File: src/rtl/mem_port_arbiter_pkg.sv
// mem_port_arbiter_pkg: shared state encoding, owner codes and abort data for the memory port arbiter
package mem_port_arbiter_pkg;
    localparam logic [1:0] IDLE = 2'd0;
    localparam logic [1:0] ISSUE = 2'd1;
    localparam logic [1:0] WAIT_RSP = 2'd2;
    localparam logic OWN_IF = 1'b0;
    localparam logic OWN_D = 1'b1;
    localparam logic [31:0] TIMEOUT_DATA = 32'hDEAD_BEEF;
endpackage

File: src/rtl/mem_port_arbiter_if.sv
// mem_port_arbiter_if: req/gnt/rvalid bus to the single-port memory macro
// master: arbiter side (drives req/we/addr/wdata/wstrb, receives gnt/rvalid/rdata)
// slave: memory side (the reverse)
interface mem_port_arbiter_if;
    logic        mem_req;
    logic        mem_we;
    logic [31:0] mem_addr;
    logic [31:0] mem_wdata;
    logic [3:0]  mem_wstrb;
    logic        mem_gnt;
    logic        mem_rvalid;
    logic [31:0] mem_rdata;
    modport master(output mem_req, mem_we, mem_addr, mem_wdata, mem_wstrb,
                   input mem_gnt, mem_rvalid, mem_rdata);
    modport slave(input mem_req, mem_we, mem_addr, mem_wdata, mem_wstrb,
                  output mem_gnt, mem_rvalid, mem_rdata);
endinterface

File: src/rtl/mem_arb_pick.sv
// mem_arb_pick: data-priority arbitration decision with a fetch starvation counter
// en: arbitration allowed this cycle; idle: arbiter FSM is in IDLE
// if_req/d_req: requests; grant: a requester wins this cycle; owner: winner code
module mem_arb_pick import mem_port_arbiter_pkg::*; #(
    parameter int STARVE_MAX = 4
) (
    input  logic clk,
    input  logic rst,
    input  logic en,
    input  logic idle,
    input  logic if_req,
    input  logic d_req,
    output logic grant,
    output logic owner
);
    logic [3:0] starve_cnt;
    logic       pick_if;
    // fetch wins when alone, or when data has already won STARVE_MAX times in a row over it
    assign pick_if = if_req && (!d_req || starve_cnt == 4'(STARVE_MAX));
    assign grant = en && (if_req || d_req);
    assign owner = pick_if ? OWN_IF : OWN_D;
    always_ff @(posedge clk) begin
        if (rst)
            starve_cnt <= '0;
        else if (grant && pick_if)
            starve_cnt <= '0;
        else if (grant && if_req)
            starve_cnt <= starve_cnt + 4'(starve_cnt != 4'(STARVE_MAX));
        else if (idle && !if_req)
            starve_cnt <= '0;
    end
endmodule

File: src/rtl/mem_port_arbiter.sv
// mem_port_arbiter: shares one req/gnt/rvalid memory port between instruction fetch and the data stage
// clk/rst: clock, synchronous active-high reset
// if_*: fetch requester (read-only); d_*: load/store requester
// mem: memory bus (master modport); err_timeout: pulse when a response never arrives
module mem_port_arbiter import mem_port_arbiter_pkg::*; #(
    parameter int STARVE_MAX = 4,
    parameter int TIMEOUT = 64
) (
    input  logic               clk,
    input  logic               rst,
    input  logic               if_req,
    input  logic [31:0]        if_addr,
    output logic               if_done,
    output logic [31:0]        if_rdata,
    output logic               if_stall,
    input  logic               d_req,
    input  logic               d_we,
    input  logic [31:0]        d_addr,
    input  logic [31:0]        d_wdata,
    input  logic [3:0]         d_wstrb,
    output logic               d_done,
    output logic [31:0]        d_rdata,
    output logic               d_stall,
    mem_port_arbiter_if.master mem,
    output logic               err_timeout
);
    logic [1:0]  state;
    logic        owner;
    logic        r_we;
    logic [31:0] r_addr;
    logic [31:0] r_wdata;
    logic [3:0]  r_wstrb;
    logic [7:0]  to_cnt;
    logic        grant;
    logic        pick_owner;
    logic        arb_en;
    logic        fin;
    logic        pick_d;
    logic [31:0] sel_addr;
    logic [31:0] rsp_data;
    // the done cycle still sees the finished request held high, so it is not arbitrated
    assign arb_en = state == IDLE && !if_done && !d_done;
    mem_arb_pick #(.STARVE_MAX(STARVE_MAX)) u_pick (
        .clk,
        .rst,
        .en(arb_en),
        .idle(state == IDLE),
        .if_req,
        .d_req,
        .grant,
        .owner(pick_owner)
    );
    assign pick_d = pick_owner == OWN_D;
    assign sel_addr = pick_d ? d_addr : if_addr;
    assign fin = state == WAIT_RSP && (mem.mem_rvalid || to_cnt == 8'(TIMEOUT - 1));
    assign rsp_data = mem.mem_rvalid ? mem.mem_rdata : TIMEOUT_DATA;
    assign mem.mem_req = state == ISSUE;
    assign mem.mem_we = r_we;
    assign mem.mem_addr = r_addr;
    assign mem.mem_wdata = r_wdata;
    assign mem.mem_wstrb = r_wstrb;
    assign if_stall = if_req && !if_done;
    assign d_stall = d_req && !d_done;
    always_ff @(posedge clk) begin
        if (rst) begin
            state <= IDLE;
            owner <= OWN_IF;
            r_we <= 1'b0;
            r_addr <= '0;
            r_wdata <= '0;
            r_wstrb <= '0;
            to_cnt <= '0;
            if_done <= 1'b0;
            d_done <= 1'b0;
            err_timeout <= 1'b0;
            if_rdata <= '0;
            d_rdata <= '0;
        end else begin
            if_done <= fin && owner == OWN_IF;
            d_done <= fin && owner == OWN_D;
            err_timeout <= fin && !mem.mem_rvalid;
            if (fin && owner == OWN_IF)
                if_rdata <= rsp_data;
            if (fin && owner == OWN_D)
                d_rdata <= rsp_data;
            case (state)
                IDLE: if (grant) begin
                    owner <= pick_owner;
                    r_we <= pick_d && d_we;
                    r_addr <= sel_addr & 32'hFFFF_FFFC;
                    r_wdata <= pick_d ? d_wdata : '0;
                    r_wstrb <= pick_d && d_we ? d_wstrb : '0;
                    state <= ISSUE;
                end
                ISSUE: if (mem.mem_gnt) begin
                    state <= WAIT_RSP;
                    to_cnt <= '0;
                end
                WAIT_RSP: begin
                    to_cnt <= to_cnt + 8'd1;
                    if (fin)
                        state <= IDLE;
                end
                default: state <= IDLE;
            endcase
        end
    end
endmodule
File: src/flat_wrapper.sv
// flat-port wrapper written by rule: the top's interface ports become plain ports
module mem_port_arbiter_flat import mem_port_arbiter_pkg::*;
#(
    parameter int STARVE_MAX = 4,
    parameter int TIMEOUT = 64
)
  (clk, rst, if_req, if_addr, if_done, if_rdata, if_stall, d_req, d_we, d_addr, d_wdata, d_wstrb, d_done, d_rdata, d_stall, err_timeout, mem_mem_req, mem_mem_we, mem_mem_addr, mem_mem_wdata, mem_mem_wstrb, mem_mem_gnt, mem_mem_rvalid, mem_mem_rdata);
  mem_port_arbiter_if mem_i ();
  input  logic clk;
  input  logic rst;
  input  logic if_req;
  input  logic [31:0] if_addr;
  output logic if_done;
  output logic [31:0] if_rdata;
  output logic if_stall;
  input  logic d_req;
  input  logic d_we;
  input  logic [31:0] d_addr;
  input  logic [31:0] d_wdata;
  input  logic [3:0] d_wstrb;
  output logic d_done;
  output logic [31:0] d_rdata;
  output logic d_stall;
  output logic err_timeout;
  output wire logic [$bits(mem_i.mem_req)-1:0] mem_mem_req;
  output wire logic [$bits(mem_i.mem_we)-1:0] mem_mem_we;
  output wire logic [$bits(mem_i.mem_addr)-1:0] mem_mem_addr;
  output wire logic [$bits(mem_i.mem_wdata)-1:0] mem_mem_wdata;
  output wire logic [$bits(mem_i.mem_wstrb)-1:0] mem_mem_wstrb;
  input wire logic [$bits(mem_i.mem_gnt)-1:0] mem_mem_gnt;
  input wire logic [$bits(mem_i.mem_rvalid)-1:0] mem_mem_rvalid;
  input wire logic [$bits(mem_i.mem_rdata)-1:0] mem_mem_rdata;
  assign mem_mem_req = mem_i.mem_req;
  assign mem_mem_we = mem_i.mem_we;
  assign mem_mem_addr = mem_i.mem_addr;
  assign mem_mem_wdata = mem_i.mem_wdata;
  assign mem_mem_wstrb = mem_i.mem_wstrb;
  assign mem_i.mem_gnt = mem_mem_gnt;
  assign mem_i.mem_rvalid = mem_mem_rvalid;
  assign mem_i.mem_rdata = mem_mem_rdata;
  mem_port_arbiter #(.STARVE_MAX(STARVE_MAX), .TIMEOUT(TIMEOUT)) u_core (.clk(clk), .rst(rst), .if_req(if_req), .if_addr(if_addr), .if_done(if_done), .if_rdata(if_rdata), .if_stall(if_stall), .d_req(d_req), .d_we(d_we), .d_addr(d_addr), .d_wdata(d_wdata), .d_wstrb(d_wstrb), .d_done(d_done), .d_rdata(d_rdata), .d_stall(d_stall), .mem(mem_i), .err_timeout(err_timeout));
endmodule
File: config.mk
export PLATFORM = asap7
export DESIGN_NAME = mem_port_arbiter_flat
export DESIGN_NICKNAME = d
export VERILOG_FILES = /design/src/rtl/mem_port_arbiter_pkg.sv /design/src/rtl/mem_port_arbiter_if.sv /design/src/rtl/mem_arb_pick.sv /design/src/rtl/mem_port_arbiter.sv /design/src/flat_wrapper.sv
export SDC_FILE = /design/constraint.sdc
export NUM_CORES = 1
export LEC_CHECK = 0
export ABC_AREA = 1
export BUFFER_PORTS_ARGS = -buffer_cell BUFx2_ASAP7_75t_R
export CORE_MARGIN = 1.2
export CORE_UTILIZATION = 45
export CORNER = BC
export DETAILED_ROUTE_END_ITERATION = 7
export PLACE_DENSITY = 0.7
export SYNTH_ARGS = -nofsm -noshare
export SYNTH_HDL_FRONTEND = slang
export SYNTH_SLANG_ARGS = --single-unit
export TNS_END_PERCENT = 10
File: constraint.sdc
# times in ps, capacitances in fF
create_clock -name clk -period 240 [get_ports clk]
set_input_delay 60 -clock clk [delete_from_list [all_inputs] [get_ports clk]]
set_output_delay 60 -clock clk [all_outputs]
set_load 2 [all_outputs]
---- Word-level counts from Yosys, hierarchy flattened ----
Cells that the tools add are included.
cells by class
  $add $sub $neg .......................... 2
  equal/unequal tests ..................... 8
  muxes and demuxes ....................... 13
  bitwise operators ....................... 1
  reductions and logical operators ........ 29
operators with widths
  operator             number
  $mux 32              3
  $pmux 8 s2           1
  $logic_and 1x1->1    14
  $mux 4               3
  $add 8x1->8 const B  1
  $eq 8x6->1 const B   1
  $mux 8               1
  $mux 2               3
  $ne 2x1->1 const B   3
  $pmux 2 s3           1
  $logic_not 1->1      5
  $add 4x1->4          1
  $eq 4x3->1 const B   1
  $ne 4x3->1 const B   1
  $reduce_and 2->1     2
  $reduce_bool 2->1    2
  $logic_or 1x1->1     3
  $reduce_and 3->1     1
  $eq 2x1->1 const B   1
  $eq 2x2->1 const B   1
  $logic_not 2->1      1
  $reduce_or 2->1      1
  $mux 1               1
  $not 1->1            1
storage, ports and cells
  bits in registers ....................... 149
  bits of input ports ..................... 139
  output and inout bits ................... 139
  logic and storage cells ................. 66

---- Longest topological paths before layout ----
Gate-level depths: netlist of run 1.
  depth after elaboration ................. 6
  mapped depth ............................ 8
  depth with buffers taken out ............ 7

---- Cells and area by module ----
Synthesis of run 1 repeated with hierarchy kept, for this count alone.
unflattened totals
  cells, all modules ...................... 882
  area, all modules ....................... 106.507 µm²
modules (own cells, without submodules)
  module            instances  cells an instance  area each (µm²)  seq. area each (µm²)
  mem_port_arbiter  1          845                102.147          42.282
  mem_arb_pick      1          37                 4.359            1.166

---- Least setup slack after synthesis of run 1 ----
Ideal clock, no wire load.
  path kind ............................... in2reg
  start point ............................. input port if_req
  end point ............................... register u_core.r_addr[13], in the netlist u_core.mem.mem_addr[13]
  setup time .............................. 11.6 ps
  arrival ................................. 171.7 ps
  path slack .............................. 56.7 ps
  stages .................................. 7
  path buffers ............................ 1
  cells stage by stage .................... OA21x2 -> NAND2x2 -> INVx3 -> AND2x4 -> BUFx4f -> NAND2x1 -> AOI21x1
between the ends
  word-level cells in the longest chain between the ends .. 3
  elaborated cells between the ends (all ways) .. 5
ends and longest elaborated chain
  element                     RTL line                RTL
  start: declaration          flat_wrapper.sv:11      input logic if_req;
  $logic_or 1x1->1            mem_arb_pick.sv:20      assign grant = en && (if_req || d_req);
  $logic_and 1x1->1           mem_arb_pick.sv:20
  $reduce_and 2->1 (no line)  --
  end signal: assignment      mem_port_arbiter.sv:90  r_addr <= sel_addr & 32'hFFFF_FFFC;
  end: declaration            mem_port_arbiter.sv:30  logic [31:0] r_addr;
Parallel ways exist; a longest one is shown, timed or not.
A chain may end at the register's enable or synchronous reset.

---- Worst setup path after layout of run 1 ----
  start point ............................. register u_core.state[1]
  end point ............................... output port mem_mem_req
between the ends
  word-level cells in the longest chain between the ends .. 1
ends and longest elaborated chain
  element                   RTL line                RTL
  start: declaration        mem_port_arbiter.sv:27  logic [1:0] state;
  start signal: assignment  mem_port_arbiter.sv:66  state <= IDLE;
  start signal: assignment  mem_port_arbiter.sv:93  state <= ISSUE;
  start signal: assignment  mem_port_arbiter.sv:96  state <= WAIT_RSP;
  $eq 2x1->1                mem_port_arbiter.sv:57  assign mem.mem_req = state == ISSUE;
  end: declaration          flat_wrapper.sv:25      output wire logic [$bits(mem_i.mem_req)-1:0] mem_mem_req;
No other way between the ends.

==> results.md, run 1 <==
* IO Port Bufs at 271
* RR Startpoint: u_core.to_cnt[0]
* Ys async rst share at 0
* Worst setup EP type: output pin
* GRT Resource Usage Total at 0.0950
* Area of placed instances at 127 sq um
* Worst setup SP type: register
* WL/cell at 2.01 um
* M3 WL at 1020 um
* Core ar. at 232 sq um
* Status: finished, final reports clean
* Die X at 17.8 um
* Crit path kind: register to output pin
* Worst-case clock skew at 4.23 ps
* Area added between synthesis and finish at 25.5%
* DR vias/cell at 6.52
* Number of global-route vias before repair at 7,394
* Count of clock tree sinks at 149
* Final ANT Viol Nets at 0
* Synth area leader: DFFHQNx1
* Clock Power Share at 0.433
* Top-count cell post-synth: INVx1
* R2r worst-path depth at 6
* Post-synth cell types at 32
* M2 wire length at 970 um
* Sw Share at 0.262
* Mapped cell area at 107 sq um
* Lkg Pwr at 86.4 nW
* Crit path arrival time at 164 ps
* Drt first pass iters at 3
* Int Power at 1.91 mW
* Most frequent cells after synthesis: INVx1 (166), DFFHQNx1 (149), AOI21x1 (83)
* Combinational Power Share at 0.176
* # diodes at 0
* Maxcap violations at 0
* Final Non-Filler Cells at 1,240
* Starting DRT DRC Count at 83
* Clock buffer depth at 2
* Hold Crit Class: input pin to register
* Cts bufs inserted at 17
* Fin. Hold Viols at 0
* Seq cells post-synth at 149
* Worst Slack Setup Final at 16.5 ps
* Row count at 56
* Critical R2R Capture: u_core.if_rdata[12]
* Placed insts at 1,208
* Hold_sp: d_wdata[7]
* Post-CTS Resized at 0
* Syn avg cell area at 0.123 sq um
* Post-DP HPWL at 1900 um
* Htree depth at 4
* Final number of max-transition violations at 0
* Post-route setup TNS at 0 ps
* Worst path required time at 180 ps
* Overall routed net length at 2490 um
* Yosys Warn Count at 1
* Final Cycle Share at 0.931
* Clk pin slew, worst setup/hold paths at 13 ps
* DRC viols at 0
* Max frequency at 4.47 GHz
* Worst slew pin tran at 129 ps
* Peak supply drop at 8020 uV
* Worst slack, placed at 30.4 ps
* Min cycle time layout at 224 ps
* Rel. slew slack at 0.596
* Top cells by area, synth: DFFHQNx1 (41%), AOI21x1 (9.1%), INVx1 (6.8%)
* DR vias at 8,081
* Final net count at 1,254
* WHS Path Cells at 3
* Post-CTS setup buffers at 0
* Total power per unit cell area at 19,400 nW/um^2
* Post-CTS Hold Fix Bufs at 0
* Setup Viol. Count Final at 0
* # IOs at 278
* Die height at 17.8 um
* Worst Hold End: u_core.mem.mem_wdata[7]
* Top_reg_cell synth: DFFHQNx1
* Net Sw Power at 0.680 mW
* Root Driver: BUFx4
* Initial Util at 0.460
* Worst reg2reg setup slack at 34 ps
* Skew-Pair Late Insertion Delay at 62 ps
* RSZ-0062 raised after global routing: no
* Largest net degree at the start of global routing at 45
* Top cell type's share of synthesized area at 0.408
* Die ar. at 316 sq um
* Share of layout cells above drive strength 1 at 0.421
* First-pass GRT wire length at 3890 um
* Post-Syn Instances at 863
* Total global routing overflow at 0
* Post-route design area at 134 sq um
* Post-synthesis sequential area ratio at 0.408
* TritonCTS clock tree: built
* Routability congestion estimate at 0.531
* CP Max Fanout at 5
* M4 WL at 319 um
* Sequential group share of total power at 0.391
## cell families (layout without fill, tap and decap cells)
group	Yosys count	count (layout)	synth area share
xor gates and xnor gates	1	1	0.00151
buffers and inverters	233	497	0.117
and+or+nand+nor	271	271	0.243
other	1	2	0.000411
AOI/OAI and AO/OA	208	208	0.229
DFF	149	149	0.408
## critical path, cell delays in order (launching register included)
cell      delay [ps]
DFFHQNx1          48
INVx1             17
NOR2x1            16
BUFx2             21
## state kept, by name (all words and copies together), names as in the netlist
| name | flops |
|---|---|
| u_core.d_rdata | 32 |
| u_core.if_rdata | 32 |
| u_core.mem.mem_wdata | 32 |
| u_core.mem.mem_addr | 30 |
| u_core.to_cnt | 8 |
| u_core.mem.mem_wstrb | 4 |
| u_core.u_pick.starve_cnt | 4 |
| u_core.state | 2 |
| u_core.d_done | 1 |
| u_core.err_timeout | 1 |
| u_core.if_done | 1 |
| u_core.mem.mem_we | 1 |
| u_core.owner | 1 |
## layout make-up
class | instances | area [sq um]
multi-input combinational | 480 | 50.5
timing repair buffer | 297 | 22.5
tie | 2 | 0.0875
tap | 112 | 3.27
clock buffer | 27 | 6.04
inverter | 168 | 7.39
sequential | 149 | 43.4
fill | 1347 | 98.1
clock inverter | 5 | 0.467
## cell usage in the layout (no fill, tap or decap), types with 34 or more instances in the layout
master / instances
AND2x2: 75
DFFHQNx1: 149
AOI21x1: 83
BUFx2: 273
NAND2x1: 54
AOI22x1: 34
INVx1: 166
NOR2x1: 47
OR4x1: 64
OA21x2: 57
## per-layer routing
metal | vias to the layer above | GRT usage
M6 | 0 | 0
M3 | 495 | 0.161
M2 | 4143 | 0.221
M1 | 3266 | -
M7 | - | 0
M5 | 4 | 0.0412
M4 | 173 | 0.0492
## how the worst max path moves through the flow
| stage | from | to | slack [ps] | cells after the start |
|---|---|---|---|---|
| floorplan | if_req | u_core.mem.mem_addr[13] | 57 | 7 |
| global placement | mem_mem_rvalid | u_core.if_rdata[1] | 30 | 6 |
| detailed placement | mem_mem_rvalid | u_core.if_rdata[1] | 30 | 6 |
| CTS | u_core.state[1] | mem_mem_req | 14 | 3 |
| global route | u_core.state[1] | mem_mem_req | 7 | 3 |
| finish | u_core.state[1] | mem_mem_req | 16 | 3 |
## per-stage QoR
stage          hold WS, ps  total power [mW]  utilization
3_3_place_gp          43.0              1.50        0.549
4_1_cts               7.75              2.61        0.577
3_5_place_dp          43.5              1.50        0.549
2_1_floorplan         44.5              1.37            -
6_report              9.46              2.59        0.577
5_1_grt               6.59              2.65        0.577
## power by group through the flow
| stage | Sequential (mW) | Clock (mW) | Combinational [mW] |
|---|---|---|---|
| after floorplan | 1.04 | 0 | 0.328 |
| after global placement | 1.04 | 0 | 0.457 |
| after detailed placement | 1.04 | 0 | 0.458 |
| after CTS | 1.01 | 1.13 | 0.460 |
| after global routing | 1.01 | 1.16 | 0.480 |
| final | 1.01 | 1.12 | 0.457 |
Power figures use the tool's default switching activity.
==> run 2: changes to the inputs <==
--- a/config.mk
+++ b/config.mk
@@ -11,7 +11,7 @@
 export CORE_UTILIZATION = 45
 export CORNER = BC
 export DETAILED_ROUTE_END_ITERATION = 7
-export PLACE_DENSITY = 0.7
+export PLACE_DENSITY = 0.71
 export SYNTH_ARGS = -nofsm -noshare
 export SYNTH_HDL_FRONTEND = slang
 export SYNTH_SLANG_ARGS = --single-unit
==> run 2 against run 1 <==
Compared with the run above: sequential cell count stayed put; clock skew shrank 0.25 ps; clock-buffer cell count is 4 lower; largest cell class unchanged; worst setup slack worse by 0.12 ps; combinational power hardly changed; global-route usage is essentially flat; final cell count decreased by 0.56%; sequential share of layout area up 0.14 points; non-clock buffer count down 7; core utilization down 0.25 points.
==> results.md, run 2 (same netlist as run 1, synthesis figures left out) <==
* Worst-case clock skew at 3.98 ps
* Worst setup EP type: output pin
* DRC viols at 0
* RSZ-0062 raised after global routing: no
* Crit path largest cell delay at 48 ps
* Maxcap violations at 0
* IO Port Bufs at 271
* Post-CTS setup buffers at 0
* Worst path required time at 180 ps
* Die height at 17.8 um
* Die X at 17.8 um
* Post-CTS Hold Fix Bufs at 0
* Final number of max-transition violations at 0
* Routability congestion estimate at 0.525
* Max frequency at 4.47 GHz
* Clock buffer depth at 2
* Final ANT Viol Nets at 0
* Starting DRT DRC Count at 135
* Area of placed instances at 127 sq um
* Post-route setup TNS at 0 ps
* Post-route design area at 133 sq um
* Final Cycle Share at 0.932
* Die ar. at 316 sq um
* Drt first pass iters at 3
* Hold Crit Class: input pin to register
* Post-DP HPWL at 1860 um
* Rel. slew slack at 0.594
* Skew-Pair Late Insertion Delay at 63 ps
* Peak supply drop at 6000 uV
* Fin. Hold Viols at 0
* CP Cell Sequence: INVx1 > NOR2x1 > BUFx2
* TritonCTS clock tree: built
* Worst setup SP type: register
* Slowest-stage cell, CP: DFFHQNx1
* CP Max Fanout at 5
* Core ar. at 232 sq um
* Min cycle time layout at 224 ps
* Total global routing overflow at 0
* Root Driver: BUFx4
* Status: finished, final reports clean
* Post-CTS Resized at 0
* Combinational Power Share at 0.183
* Total power per unit cell area at 18,700 nW/um^2
* Int Power at 1.79 mW
* Largest net degree at the start of global routing at 67
* GRT Resource Usage Total at 0.0953
* First-pass GRT wire length at 3910 um
* Share of layout cells above drive strength 1 at 0.417
* Final net count at 1,247
* Clk pin slew, worst setup/hold paths at 13 ps
* Worst Path Buf+Inv at 2
* DR vias at 8,003
* # IOs at 278
* Clock Power Share at 0.411
* Lkg Pwr at 85.7 nW
* Commonest non-fill, non-tap cell in the layout: BUFx2
* WL/cell at 2.03 um
* Overall routed net length at 2500 um
* Setup Viol. Count Final at 0
* Cts bufs inserted at 17
* Most frequent cells in the layout: BUFx2 (270), INVx1 (166), DFFHQNx1 (149)
* Initial Util at 0.460
* Sw Share at 0.281
* Sequential group share of total power at 0.406
* Area added between synthesis and finish at 25.0%
* Number of global-route vias before repair at 7,358
* Count of clock tree sinks at 149
* CP delay by family, top: flip-flops
* # diodes at 0
* Htree depth at 4
* Crit path arrival time at 164 ps
* Row count at 56
* Crit path kind: register to output pin
* Worst slew pin tran at 130 ps
* DR vias/cell at 6.49
* Net Sw Power at 0.699 mW
==> run 2: changes by cell type in the layout (fill, tap and decap cells not counted), sizes merged <==
cell | previous run | this run
CKINVDC | 0 | 1
BUF | 324 | 313
INV | 173 | 176
==> run 2: per-layer routing <==
layer | GRT usage | up-vias | wire, um
M5 | 0.0361 | 0 | 155
M7 | 0 | - | 0
M6 | 0 | 0 | 0
M2 | 0.227 | 4066 | 1000
M4 | 0.0502 | 163 | 314
M1 | - | 3252 | -
M3 | 0.161 | 522 | 1030
==> run 2: worst paths after layout <==
path	start	to	slack, ps	cells past startpoint
setup / recovery	u_core.state[1]	mem_mem_req	16	3
hold / removal	d_wdata[17]	u_core.mem.mem_wdata[17]	8	3
setup reg to reg	u_core.state[0]	u_core.mem.mem_addr[4]	29	6
hold reg to reg	u_core.d_rdata[14]	u_core.d_rdata[14]	44	3
==> run 2: layout make-up <==
cell class / instances / area [sq um]
Clock buffer: 23 / 4.94
Tap cell: 112 / 3.27
Inverter: 168 / 7.39
Sequential cell: 149 / 43.4
Timing Repair Buffer: 290 / 22.4
Tie cell: 2 / 0.0875
Fill cell: 1273 / 98.7
Clock inverter: 9 / 1.12
Multi-Input combinational cell: 480 / 50.5
==> run 2: stage by stage <==
| stage | instances | hold slack [ps] | worst slack, ps | util | total power [mW] |
|---|---|---|---|---|---|
| after floorplan | 864 | 44.5 | 56.7 | - | 1.37 |
| after global placement | 1201 | 43.0 | 19.2 | 0.548 | 1.50 |
| after detailed placement | 1201 | 43.4 | 17.9 | 0.548 | 1.50 |
| after CTS | 1233 | 7.48 | 14.2 | 0.574 | 2.51 |
| after global routing | 1233 | 4.20 | 7.28 | 0.574 | 2.56 |
| final | 1233 | 8.34 | 16.4 | 0.574 | 2.49 |
==> run 2: worst min-delay path: stages <==
cell	delay [ps]
BUFx2	11
AOI22x1	6
NOR2x1	6
==> run 2: power by group through the flow <==
stage                     Sequential (mW)  Clock [mW]  Combinational, mW
after global routing                 1.01        1.07              0.481
final                                1.01        1.02              0.456
after floorplan                      1.04           0              0.328
after global placement               1.04           0              0.457
after CTS                            1.01        1.03              0.460
after detailed placement             1.04           0              0.459
